**src/rtl/fetch_pkg.sv**
```systemverilog
// Shared types and constants for the instruction-fetch controller.
package fetch_pkg;

    // Controller states: idle/probe, address phase, data phase, response hold
    typedef enum logic [1:0] {
        IDLE = 2'd0,
        ADDR = 2'd1,
        DATA = 2'd2,
        RESP = 2'd3
    } fetch_state_t;

    // Read response code that means the refill data is good
    localparam logic [1:0] RESP_OKAY = 2'b00;

    // Word address: byte address with the two always-zero bits dropped
    typedef logic [31:2] word_addr_t;

    // Expand a word address to the byte address seen on the memory bus
    function automatic logic [31:0] word_to_byte(input word_addr_t waddr);
        return {waddr, 2'b00};
    endfunction

endpackage

```
**src/rtl/icache_fetch_sat_counter.sv**
```systemverilog
// Saturating up-counter used for the hit/miss performance counters.
module sat_counter #(
    parameter int CNT_W = 32
) (
    input  logic             clock,
    input  logic             reset,
    input  logic             inc,
    output logic [CNT_W-1:0] count
);

    logic [CNT_W-1:0] count_r;

    // Count up on inc and stick at all-ones instead of wrapping
    always_ff @(posedge clock or negedge reset) begin
        if (!reset) begin
            count_r <= '0;
        end else if (inc && (count_r != {CNT_W{1'b1}})) begin
            count_r <= count_r + CNT_W'(1);
        end else begin
            count_r <= count_r;
        end
    end

    assign count = count_r;

endmodule

```
**src/rtl/icache_fetch.sv**
```systemverilog
// Fetch controller between the core fetch port and a direct-mapped icache.
// Hits answer the cycle after acceptance; misses do one single-word memory
// read, refill the line on OKAY and answer. kill drops the pending response
// but never aborts a bus read that has already been accepted.
module icache_fetch
    import fetch_pkg::*;
#(
    parameter int CNT_W = 32
) (
    input  logic             clock,
    input  logic             reset,
    input  logic             req_valid,
    output logic             req_ready,
    input  logic [29:0]      req_addr,
    output logic             resp_valid,
    input  logic             resp_ready,
    output logic [31:0]      resp_inst,
    output logic             resp_err,
    input  logic             kill,
    output logic [29:0]      ic_addr,
    input  logic             ic_is_hit,
    input  logic [31:0]      ic_rdata,
    output logic             ic_wen,
    output logic [31:0]      ic_wdata,
    output logic             mem_arvalid,
    input  logic             mem_arready,
    output logic [31:0]      mem_araddr,
    input  logic             mem_rvalid,
    output logic             mem_rready,
    input  logic [31:0]      mem_rdata,
    input  logic [1:0]       mem_rresp,
    output logic [CNT_W-1:0] hit_cnt,
    output logic [CNT_W-1:0] miss_cnt
);

    fetch_state_t state_r;
    fetch_state_t state_nxt_s;
    word_addr_t   addr_r;
    logic [31:0]  inst_r;
    logic         err_r;
    logic         killed_r;

    logic accept_s;
    logic hit_acc_s;
    logic miss_acc_s;
    logic beat_s;
    logic okay_s;

    assign accept_s   = (state_r == IDLE) && req_valid && !kill;
    assign hit_acc_s  = accept_s && ic_is_hit;
    assign miss_acc_s = accept_s && !ic_is_hit;
    assign beat_s     = (state_r == DATA) && mem_rvalid;
    assign okay_s     = (mem_rresp == RESP_OKAY);

    // Next-state selection for the fetch FSM
    always_comb begin
        state_nxt_s = state_r;
        case (state_r)
            IDLE: begin
                if (accept_s) begin
                    state_nxt_s = ic_is_hit ? RESP : ADDR;
                end else begin
                    state_nxt_s = IDLE;
                end
            end
            ADDR: begin
                if (mem_arready) begin
                    state_nxt_s = DATA;
                end else begin
                    state_nxt_s = ADDR;
                end
            end
            DATA: begin
                if (mem_rvalid) begin
                    state_nxt_s = (killed_r || kill) ? IDLE : RESP;
                end else begin
                    state_nxt_s = DATA;
                end
            end
            RESP: begin
                if (kill || resp_ready) begin
                    state_nxt_s = IDLE;
                end else begin
                    state_nxt_s = RESP;
                end
            end
            default: state_nxt_s = IDLE;
        endcase
    end

    // FSM state register
    always_ff @(posedge clock or negedge reset) begin
        if (!reset) begin
            state_r <= IDLE;
        end else begin
            state_r <= state_nxt_s;
        end
    end

    // Capture the fetch address when a request is accepted
    always_ff @(posedge clock or negedge reset) begin
        if (!reset) begin
            addr_r <= '0;
        end else if (accept_s) begin
            addr_r <= req_addr;
        end else begin
            addr_r <= addr_r;
        end
    end

    // Response word/error: from the icache on a hit, from the bus on a refill
    always_ff @(posedge clock or negedge reset) begin
        if (!reset) begin
            inst_r <= 32'h0000_0000;
            err_r  <= 1'b0;
        end else if (hit_acc_s) begin
            inst_r <= ic_rdata;
            err_r  <= 1'b0;
        end else if (beat_s) begin
            inst_r <= okay_s ? mem_rdata : 32'h0000_0000;
            err_r  <= !okay_s;
        end else begin
            inst_r <= inst_r;
            err_r  <= err_r;
        end
    end

    // Remember a kill that arrived while the bus read is still in flight
    always_ff @(posedge clock or negedge reset) begin
        if (!reset) begin
            killed_r <= 1'b0;
        end else if (beat_s) begin
            killed_r <= 1'b0;
        end else if (kill && ((state_r == ADDR) || (state_r == DATA))) begin
            killed_r <= 1'b1;
        end else begin
            killed_r <= killed_r;
        end
    end

    sat_counter #(.CNT_W(CNT_W)) u_hit_cnt (
        .clock (clock),
        .reset (reset),
        .inc   (hit_acc_s),
        .count (hit_cnt)
    );

    sat_counter #(.CNT_W(CNT_W)) u_miss_cnt (
        .clock (clock),
        .reset (reset),
        .inc   (miss_acc_s),
        .count (miss_cnt)
    );

    // Outputs are decoded from the state register and the latched datapath
    assign req_ready   = (state_r == IDLE) && !kill;
    assign resp_valid  = (state_r == RESP);
    assign resp_inst   = inst_r;
    assign resp_err    = err_r;
    assign ic_addr     = (state_r == IDLE) ? req_addr : addr_r;
    assign ic_wen      = beat_s && okay_s;
    assign ic_wdata    = mem_rdata;
    assign mem_arvalid = (state_r == ADDR);
    assign mem_araddr  = word_to_byte(addr_r);
    assign mem_rready  = (state_r == DATA);

endmodule

```
**config.mk**
```make
export PLATFORM = asap7
export DESIGN_NAME = icache_fetch
export DESIGN_NICKNAME = d
export VERILOG_FILES = /design/src/rtl/fetch_pkg.sv /design/src/rtl/icache_fetch_sat_counter.sv /design/src/rtl/icache_fetch.sv
export SDC_FILE = /design/constraint.sdc
export NUM_CORES = 1
export LEC_CHECK = 0
export BUFFER_PORTS_ARGS = -buffer_cell BUFx2_ASAP7_75t_R
export CAP_MARGIN = 20
export CORE_ASPECT_RATIO = 1.75
export CORE_MARGIN = 1
export CORE_UTILIZATION = 28
export CORNER = WC
export CTS_BUF_LIST = BUFx4_ASAP7_75t_R
export DETAILED_ROUTE_END_ITERATION = 6
export GPL_TIMING_DRIVEN = 0
export PLACE_DENSITY = 0.6
export SETUP_SLACK_MARGIN = 30.0
export SLEW_MARGIN = 30
export SYNTH_ARGS = -nofsm -noshare
export SYNTH_HDL_FRONTEND = slang
export SYNTH_SLANG_ARGS = --single-unit
```
**constraint.sdc**
```tcl
# times in ps, capacitances in fF
create_clock -name clock -period 570 [get_ports clock]
set_input_delay 114 -clock clock [delete_from_list [all_inputs] [get_ports clock]]
set_output_delay 114 -clock clock [all_outputs]
set_load 0.5 [all_outputs]
```
Yosys cells after proc, flatten, opt, wreduce, memory -nomap -nowiden:

Index checks and enable logic that the tools add are counted.

* register bits: 130
* input port bits: 104
* word-level logic and storage cells: 49

* add/subtract/negate cells: 2
* equal/unequal tests: 5
* mux-type cells: 15
* reductions and logical operators: 20

Operators with widths (count)
* $mux 32: 3
* $add 32x1->32 const B: 2
* $ne 32x32->1 const B: 2
* $mux 30: 1
* $mux 2: 6
* $logic_and 1x1->1: 10
* $pmux 2 s4: 1
* $eq 2x2->1 const B: 2
* $logic_not 2->1: 2
* $mux 1: 4
* $reduce_bool 2->1: 2
* $logic_not 1->1: 3
* $logic_or 1x1->1: 3
* $eq 2x1->1 const B: 1

Logic depth before layout (Yosys ltp):

Gate-level depths: netlist (run 1).

* word-level depth: 5
* gate-level depth with buffers: 9
* mapped depth without buffers: 6

By module:

A second synthesis (run 1) with hierarchy kept.

* cells, all modules: 733
* area, all modules: 103.533 um^2

Modules (own cells, without submodules)
* icache_fetch: times used 1, cells each 379, area an instance 51.803 um^2, sequential area each 25.019 um^2
* sat_counter: times used 2, cells each 177, area an instance 25.865 um^2, sequential area each 12.131 um^2

Worst setup path before layout (run 1):

OpenSTA, ideal clock, no wires.

* path kind: reg2reg
* start: register u_miss_cnt.count_r[18] (netlist: u_miss_cnt.count[18])
* end: register u_miss_cnt.count_r[31] (netlist: u_miss_cnt.count[31])
* data arrival time: 497.6 ps
* data required time: 532.0 ps
* slack: 34.4 ps
* cell stages (with the launch flop): 7
* path buffers: 0
* clock period less this slack: 535.6 ps
* cells stage by stage: DFFASRHQNx1 > OR4x1 > OR4x1 > OR4x1 > OR3x2 > OR5x1 > OAI21x1

* cells in the longest elaborated chain, start to end: 2
* elaborated cells on any way between the ends: 3
* those cells by class: 1 x add/sub; 1 x eq/ne; 1 x reduce/logical

Ends and longest elaborated chain
* start, declared: line icache_fetch_sat_counter.sv:11 `logic [CNT_W-1:0] count_r;`
* start signal, assigned: line icache_fetch_sat_counter.sv:18 `count_r <= count_r + CNT_W'(1);`
* start signal, assigned: line icache_fetch_sat_counter.sv:20 `count_r <= count_r;`
* parallel branches: the longest is 2 deep, another holds $add 32x1->32

Parallel ways; which one is timed is not known.
A chain may end at the register's enable or synchronous reset.

Final worst setup path (run 1):

* start: register u_hit_cnt.count_r[5] (netlist: u_hit_cnt.count[5])
* end: register u_hit_cnt.count_r[23] (netlist: u_hit_cnt.count[23])

* cells in the longest elaborated chain, start to end: 2
* elaborated cells on any way between the ends: 3
* those cells by class: 1 x add/sub; 1 x eq/ne; 1 x reduce/logical

Ends and longest elaborated chain (line)
* start, declared: icache_fetch_sat_counter.sv:11
* start signal, assigned: icache_fetch_sat_counter.sv:18
* start signal, assigned: icache_fetch_sat_counter.sv:20
* parallel branches: the longest is 2 deep, another holds $add 32x1->32

Parallel ways; which one is timed is not known.

==> out/metrics.yaml, run 1 <==
routed_wl_um: 3040
numPortBuffers: 297
start_util_pct: 28.5
highest-signal-layer: "M5"
wl_m3_um: 1430
grt_use_total_pct: 7.77
fin_worst_skew_ps: 8.89
insertion_delay_ps: 115
drive_gt1_share_pct: 46.2
ys_types: 34
first_global_vias: 8347
routabilityCongestion: 0.565
worstPathArrival_ps: 614
r2r_slack_ps: 42
synth_cells: 789
die-height_um: 27.7
drtAntennaViolNets: 0
htreeDepth: 4
p_leak_nw: 1570
hold_violations: 0
num_rows: 94
max_freq_mhz: 1890
core_sq_um: 371
powerDensity_nw_per_um2: 6470
required_ps: 656
endpoint_kind: "register"
critical_path.max_fanout: 6
worstMarginPinSlew_ps: 98.3
final_max_slew_viol_count: 0
grt_pass1_wl_um: 4540
cts_tree: "done"
cp-start-kind: "register"
status: "finished clean"
numPlacedInstances: 1407
post-route-min-period_ps: 528
setup_viol: 0
final-instance-count-excl-fill: 1488
layout_setup_ws_ps: 42.0
remaining_drc_errors: 0
grt_max_degree: 48
wl_m4_um: 319
cts_max_path_buffers: 2
post-place-ws_ps: -6.90
rr_worst_depth: 6
ys_seq_area_share_pct: 46.6
fin_util_pct: 40.0
clockRootBuffer: "BUFx4"
die_area_sq_um: 463
vias: 8914
rsz0062_at_grt: "yes"
syn_area_sq_um: 106
cts.clk_slew.worst_paths_ps: 37
overflow: 0
place_hpwl_um: 2360
synth.avg_cell_area_sq_um: 0.134
ios: 300
period_share_pct: 92.6
drv_cap: 0
area_growth_syn_to_layout_pct: 40.3
min_path_cells: 2
wl_per_cell_um: 2.04
insertedDiodeCount: 0
hp-class: "input pin to register"
cts_sinks: 130
peakVddDrop_uv: 2020
drtPass1Iterations: 4
viasPerCell: 5.99
tns_ps: 0
drt-initial-drc-count: 177
layout.nets: 1391
yosys_warnings: 1
critical_path_class: "register to register"
cts_buffers: 17
fillers: 1997
wl_m2_um: 1130
synth_seq_cells: 130
slew_headroom_pct: 69.3
die_w_um: 16.7
## kinds of logic (layout without fill, tap and decap cells)
logic type / count (synthesis) / after routing / synth area share, %
flops: 130 / 130 / 46.6
compound gates: 127 / 127 / 11.9
other cells: 2 / 132 / 0.0826
simple gates: 284 / 285 / 24.9
xor+xnor: 39 / 39 / 5.95
buf+inv: 207 / 587 / 10.6
## area by class of cell
cell class,instances,area [sq um],share of cell area (%)
flip-flops and latches,130,49.3,33.2
plain buffers,72,6.87,4.62
clock inverters,15,1.17,0.785
tie cells,132,5.77,3.89
repair buffers,348,26.7,18.0
multi-input cells,451,45.5,30.7
inverters,135,5.92,3.99
well taps,188,5.48,3.69
clock buffers,17,1.74,1.17
## metal layers
metal,up-vias,GRT usage [%]
M1,3391,-
M2,4822,16.4
M3,557,15.3
M4,144,3.34
M5,0,3.19
M6,0,0
M7,-,0
## layout by cell type, fill, tap and decap left out, types with 39 or more instances in the layout
cell type / n
OR3x1: 57
NOR2x1: 46
DFFASRHQNx1: 130
AND3x1: 66
TIEHIx1: 130
AND2x2: 44
OA21x2: 39
INVx1: 134
BUFx2: 393
AO21x1: 64
## metrics by stage
stage	power, mW	area [sq um]	hold WS (ps)
final	0.961	148	29.1
after global routing	1.01	148	12.5
after CTS	0.938	145	5.86
after detailed placement	0.786	140	89.3
after global placement	0.783	139	88.8
after floorplan	0.611	112	82.5
## worst paths after layout
| path | from | end |
|---|---|---|
| setup / recovery | u_hit_cnt.count[5]$_DFFE_PN0P_ | u_hit_cnt.count[23]$_DFFE_PN0P_ |
| hold / removal | ic_rdata[21] | resp_inst[21]$_DFFE_PN0P_ |
| setup reg to reg | u_hit_cnt.count[5]$_DFFE_PN0P_ | u_hit_cnt.count[23]$_DFFE_PN0P_ |
| hold reg to reg | u_miss_cnt.count[31]$_DFFE_PN0P_ | u_miss_cnt.count[31]$_DFFE_PN0P_ |
| max in group asynchronous | reset | addr_r[13]$_DFFE_PN0P_ |
| min in group asynchronous | reset | u_hit_cnt.count[18]$_DFFE_PN0P_ |
## report_power, final
part	total, mW	switching [mW]	internal [mW]
clock network	0.136	0.0857	0.0506
registers	0.319	0.0350	0.284
logic	0.505	0.211	0.293
## flip-flops by register name, summed over array words and instances (netlist names)
name / flops
u_hit_cnt.count: 32
addr_r: 30
resp_err: 1
killed_r: 1
state_r: 2
u_miss_cnt.count: 32
resp_inst: 32
## worst max-delay path: stages, from the launching register on
cell and delay [ps]:
DFFASRHQNx1 108, OR4x1 78, OR4x1 80, OR4x1 87, OR3x1 64, OR2x2 42, XNOR2x2 42
## cells in the mapped netlist
library cell	n	area share, %
AND3x1	67	5.5
AND4x1	3	0.29
TIEHIx1	1	0.041
OR2x2	7	0.58
NOR3x2	1	0.28
OR4x2	9	0.99
BUFx5	1	0.11
OA211x2	1	0.11
AO222x2	1	0.17
AOI22x1	1	0.14
DFFASRHQNx1	130	47
BUFx2	69	4.8
OR4x1	28	2.7
NAND2x2	1	0.14
AO221x1	1	0.14
OR5x1	3	0.33
XNOR2x1	3	0.50
OR3x1	58	4.8
AOI21x1	6	0.66
OR2x4	2	0.22
XNOR2x2	36	5.5
AND2x2	44	3.6
OAI21x1	12	1.3
NAND2x1	7	0.58
OA22x2	2	0.28
TIELOx1	1	0.041
AND5x1	2	0.22
OA21x2	39	3.8
INVx1	135	5.6
BUFx3	2	0.17
OR3x2	1	0.096
NOR3x1	5	0.76
NOR2x1	46	3.8
AO21x1	64	5.3
## what timing repair did
| item | CTS | global route |
|---|---|---|
| endpoints found under the setup margin | 50 | 41 |
| hold buffers | 1 | 1 |
| endpoints found under the hold margin | 8 | 1 |
| resized for setup | 14 | 43 |
| pin swaps | 2 | 11 |
| gates cloned | 0 | 4 |
| setup buffers | 24 | 19 |
(Power assumes the default switching activity.)
==> run 2: changes to the inputs <==
- PLACE_DENSITY: 0.6 -> not set
- PLACE_DENSITY_LB_ADDON: not set -> 0.25
==> run 2 against run 1 <==
  * Core utilization shrank 0.094 points
  * Wire length grew 0.59%
  * First-iteration DRC count shrank 29%
  * Critical path depth is the same
  * Global-route usage grew 0.20 points
  * Highest routed layer unchanged
  * Cell area shrank 0.24%
  * Critical path type is now register to output port
  * Die area is the same
  * Largest cell class unchanged
==> out/metrics.yaml, run 2 (same netlist as run 1, synthesis figures left out) <==
die-height_um: 27.7
max_freq_mhz: 1880
cp-start-kind: "register"
cts.clk_slew.worst_paths_ps: 41
cts_sinks: 130
drv_cap: 0
num_rows: 94
overflow: 0
p_leak_nw: 1550
grt_pass1_wl_um: 4650
powerDensity_nw_per_um2: 6400
most-common-layout-cells: "BUFx2, INVx1, DFFASRHQNx1, TIEHIx1, AND3x1"
endpoint_kind: "output port"
routabilityCongestion: 0.549
cts_tree: "done"
slew_headroom_pct: 68.2
final_max_slew_viol_count: 0
rsz0062_at_grt: "yes"
mostFrequentLayoutCell: "BUFx2"
insertedDiodeCount: 0
setup_viol: 0
placed_area_sq_um: 140
status: "finished clean"
area_growth_syn_to_layout_pct: 40.0
finalPower_uw: 948
hp-class: "input pin to asynchronous set/reset pin"
drt-initial-drc-count: 126
hold_violations: 0
drtPass1Iterations: 4
die_w_um: 16.7
critical_path_class: "register to output port"
cts_max_path_buffers: 2
critical_path.max_fanout: 4
core_sq_um: 371
place_hpwl_um: 2370
wl_per_cell_um: 2.06
remaining_drc_errors: 0
cts_buffers: 17
numPortBuffers: 297
ios: 300
die_area_sq_um: 463
worstMarginPinSlew_ps: 102
drive_gt1_share_pct: 46.0
fin_worst_skew_ps: 9.82
clockRootBuffer: "BUFx4"
required_ps: 456
insertion_delay_ps: 116
grt_max_degree: 49
first_global_vias: 8545
fin_area_sq_um: 148
routed_wl_um: 3060
drtAntennaViolNets: 0
peakVddDrop_uv: 1860
hold_ws_ps: 23.3
vias: 8910
grt_use_total_pct: 7.97
start_util_pct: 28.5
fin_util_pct: 39.9
period_share_pct: 93.1
rr_worst_depth: 7
viasPerCell: 6.01
post-route-min-period_ps: 531
htreeDepth: 4
layout.nets: 1386
worstPathArrival_ps: 417
==> run 2: metal layers <==
metal	up-vias	wire length [um]	track usage, %
M1	3379	-	-
M2	4838	1110	16.3
M3	543	1480	16.1
M4	150	306	3.65
M5	0	159	3.05
M6	0	0	0
M7	-	0	0
==> run 2: area by class of cell <==
class / instances / area, sq um
timing repair buffer: 344 / 26.1
fill: 2028 / 223
sequential: 130 / 49.3
clock buffer: 18 / 1.84
clock inverter: 14 / 2.10
inverter: 135 / 5.92
tap: 188 / 5.48
tie: 132 / 5.77
multi-input combinational: 450 / 45.4
buffer: 72 / 6.23
==> run 2: critical path: stages, from the launching register on <==
cell,delay (ps)
DFFASRHQNx1,126
BUFx3,46
AND3x4,43
BUFx12f,29
NAND2x2,16
INVx1,14
BUFx3,27
==> run 2: final timing paths <==
| kind | slack (ps) | to | start |
|---|---|---|---|
| setup / recovery | 39 | ic_wen | state_r[0]$_DFF_PN0_ |
| min in group clock | 28 | resp_inst[18]$_DFFE_PN0P_ | ic_rdata[18] |
| hold reg to reg | 87 | u_miss_cnt.count[31]$_DFFE_PN0P_ | u_miss_cnt.count[31]$_DFFE_PN0P_ |
| hold / removal | 23 | u_hit_cnt.count[18]$_DFFE_PN0P_ | reset |
| setup reg to reg | 40 | u_miss_cnt.count[17]$_DFFE_PN0P_ | u_miss_cnt.count[27]$_DFFE_PN0P_ |
| max in group asynchronous | 416 | addr_r[18]$_DFFE_PN0P_ | reset |
==> run 2: timing repair <==
action,4_1_cts,5_1_grt
gates resized for setup,22,21
setup buffers,25,19
endpoints found under the setup margin,51,41
hold buffers,1,0
hold endpoints to repair,37,0
pin swaps,4,15
==> run 2: stage by stage <==
stage	TNS (ps)	cells	setup WS, ps
after floorplan	0	919	34.4
after global placement	-20.8	1404	-7.74
after detailed placement	-31.4	1406	-11.6
after CTS	0	1464	26.3
after global routing	0	1483	12.2
final	0	1483	39.4
==> run 2: power by group <==
group / switching [mW] / internal, mW
Clock: 0.0902 / 0.0548
Combinational: 0.204 / 0.277
Sequential: 0.0365 / 0.284
==> run 3: changes to the inputs <==
- CELL_PAD_IN_SITES_DETAIL_PLACEMENT: not set -> 1
- CELL_PAD_IN_SITES_GLOBAL_PLACEMENT: not set -> 2
==> run 3 against run 2 <==
  * Register-to-register slack got worse by 6 ps
  * Count of clock-buffer cells in the layout rose by 3
  * Core utilization shrank 0.26 points
  * Power down 0.40%
  * Hold slack worse by 0.69 ps
  * Critical path depth up 2
  * Non-clock buffer count up 2
  * Die area is the same
  * Critical path type is now register to register
  * Largest cell class unchanged
==> out/metrics.yaml, run 3 (same netlist as run 1, synthesis figures left out) <==
status: "finished clean"
hold_ws_ps: 22.6
start_util_pct: 28.5
hold_violations: 0
cts.clk_slew.worst_paths_ps: 37
max_freq_mhz: 1870
overflow: 0
area_growth_syn_to_layout_pct: 39.1
place_hpwl_um: 2510
layout.nets: 1388
htreeDepth: 4
drt-initial-drc-count: 132
layout_setup_ws_ps: 33.9
num_rows: 94
worstPathArrival_ps: 618
numPortBuffers: 297
insertedDiodeCount: 0
drv_cap: 0
final-instance-count-excl-fill: 1485
endpoint_kind: "register"
vias: 8792
viasPerCell: 5.92
peakVddDrop_uv: 1730
cts_max_path_buffers: 2
mostFrequentLayoutCell: "BUFx2"
drive_gt1_share_pct: 46.1
powerDensity_nw_per_um2: 6420
insertion_delay_ps: 114
rr_worst_depth: 8
slew_headroom_pct: 65.8
die-height_um: 27.7
critPathCapture: "u_hit_cnt.count[23]$_DFFE_PN0P_"
hp-class: "input pin to asynchronous set/reset pin"
routabilityCongestion: 0.550
crit_start: "state_r[0]$_DFF_PN0_"
post-place-ws_ps: -9.08
ios: 300
p_leak_nw: 1540
r2r_start: "state_r[0]$_DFF_PN0_"
cp-start-kind: "register"
drtAntennaViolNets: 0
first_global_vias: 8737
critical_path_class: "register to register"
grt_pass1_wl_um: 4920
cts_buffers: 17
final_max_slew_viol_count: 0
core_sq_um: 371
remaining_drc_errors: 0
post-route-min-period_ps: 536
cts_tree: "done"
clockRootBuffer: "BUFx4"
r2r_slack_ps: 34
drtPass1Iterations: 3
setup_viol: 0
fin_util_pct: 39.6
reg2reg_to: "u_hit_cnt.count[23]$_DFFE_PN0P_"
die_area_sq_um: 463
grt_max_degree: 48
grt_use_total_pct: 8.49
routed_wl_um: 3230
fin_worst_skew_ps: 8.51
worstMarginPinSlew_ps: 109
critical_path.max_fanout: 7
period_share_pct: 94.1
rsz0062_at_grt: "yes"
wl_per_cell_um: 2.18
numPlacedInstances: 1406
cts_sinks: 130
required_ps: 652
die_w_um: 16.7
most-common-layout-cells: "BUFx2, INVx1, DFFASRHQNx1, TIEHIx1, AND3x1"
[run 3: cell types whose count changed in the layout (fill, tap and decap cells not counted), sizes merged]
| cell | change |
|---|---|
| INV | +1 |
| BUF | +5 |
| CKINVDC | -4 |
[run 3: worst min-delay path by stage]
stage	from	endpoint
finish	reset	u_hit_cnt.count[18]$_DFFE_PN0P_
detailed placement	u_miss_cnt.count[31]$_DFFE_PN0P_	u_miss_cnt.count[31]$_DFFE_PN0P_
global placement	u_miss_cnt.count[21]$_DFFE_PN0P_	u_miss_cnt.count[21]$_DFFE_PN0P_
CTS	reset	u_hit_cnt.count[25]$_DFFE_PN0P_
global route	reset	u_hit_cnt.count[25]$_DFFE_PN0P_
floorplan	u_miss_cnt.count[31]$_DFFE_PN0P_	u_miss_cnt.count[31]$_DFFE_PN0P_
[run 3: power breakdown]
group | total (mW) | internal, mW | leakage (nW) | switching (mW)
combinational | 0.487 | 0.278 | 1190 | 0.208
clock | 0.138 | 0.0571 | 46.3 | 0.0806
sequential | 0.320 | 0.284 | 307 | 0.0352
total | 0.944 | 0.619 | 1540 | 0.324
[run 3: layout make-up]
type | count | area [sq um]
plain buffers | 72 | 6.25
clock buffers | 21 | 2.14
clock inverters | 11 | 0.802
fillers | 2508 | 224
inverters | 135 | 5.92
multi-input cells | 450 | 45.4
flip-flops and latches | 130 | 49.3
well taps | 188 | 5.48
tie cells | 132 | 5.77
repair buffers | 346 | 26.1
[run 3: stage by stage]
step	cell area, sq um	setup TNS (ps)	total power, mW
after floorplan	112	0	0.611
after global placement	139	-19.1	0.788
after detailed placement	140	-22.1	0.791
after CTS	145	0	0.950
after global routing	147	0	0.994
final	147	0	0.944
[run 3: critical path: stages (launching register included)]
cell and delay (ps):
DFFASRHQNx1 103, BUFx3 41, NAND2x2 26, OR4x1 69
BUFx6f 33, OR4x2 87, OR3x1 60, OR2x2 41
XNOR2x2 42
[run 3: metal layers]
metal | vias to the layer above | wire [um] | GRT usage, %
M7 | - | 0 | 0
M2 | 4787 | 1220 | 17.9
M6 | 0 | 0 | 0
M4 | 138 | 303 | 3.37
M1 | 3384 | - | -
M3 | 483 | 1530 | 16.8
M5 | 0 | 181 | 3.67
[run 3: repair_timing]
action                                 4_1_cts  5_1_grt
setup buffers                               30       16
hold buffers                                 1        0
resized for setup                           18       22
endpoints found under the hold margin       20        0
setup endpoints to repair                   50       38
pin swaps                                    4       12
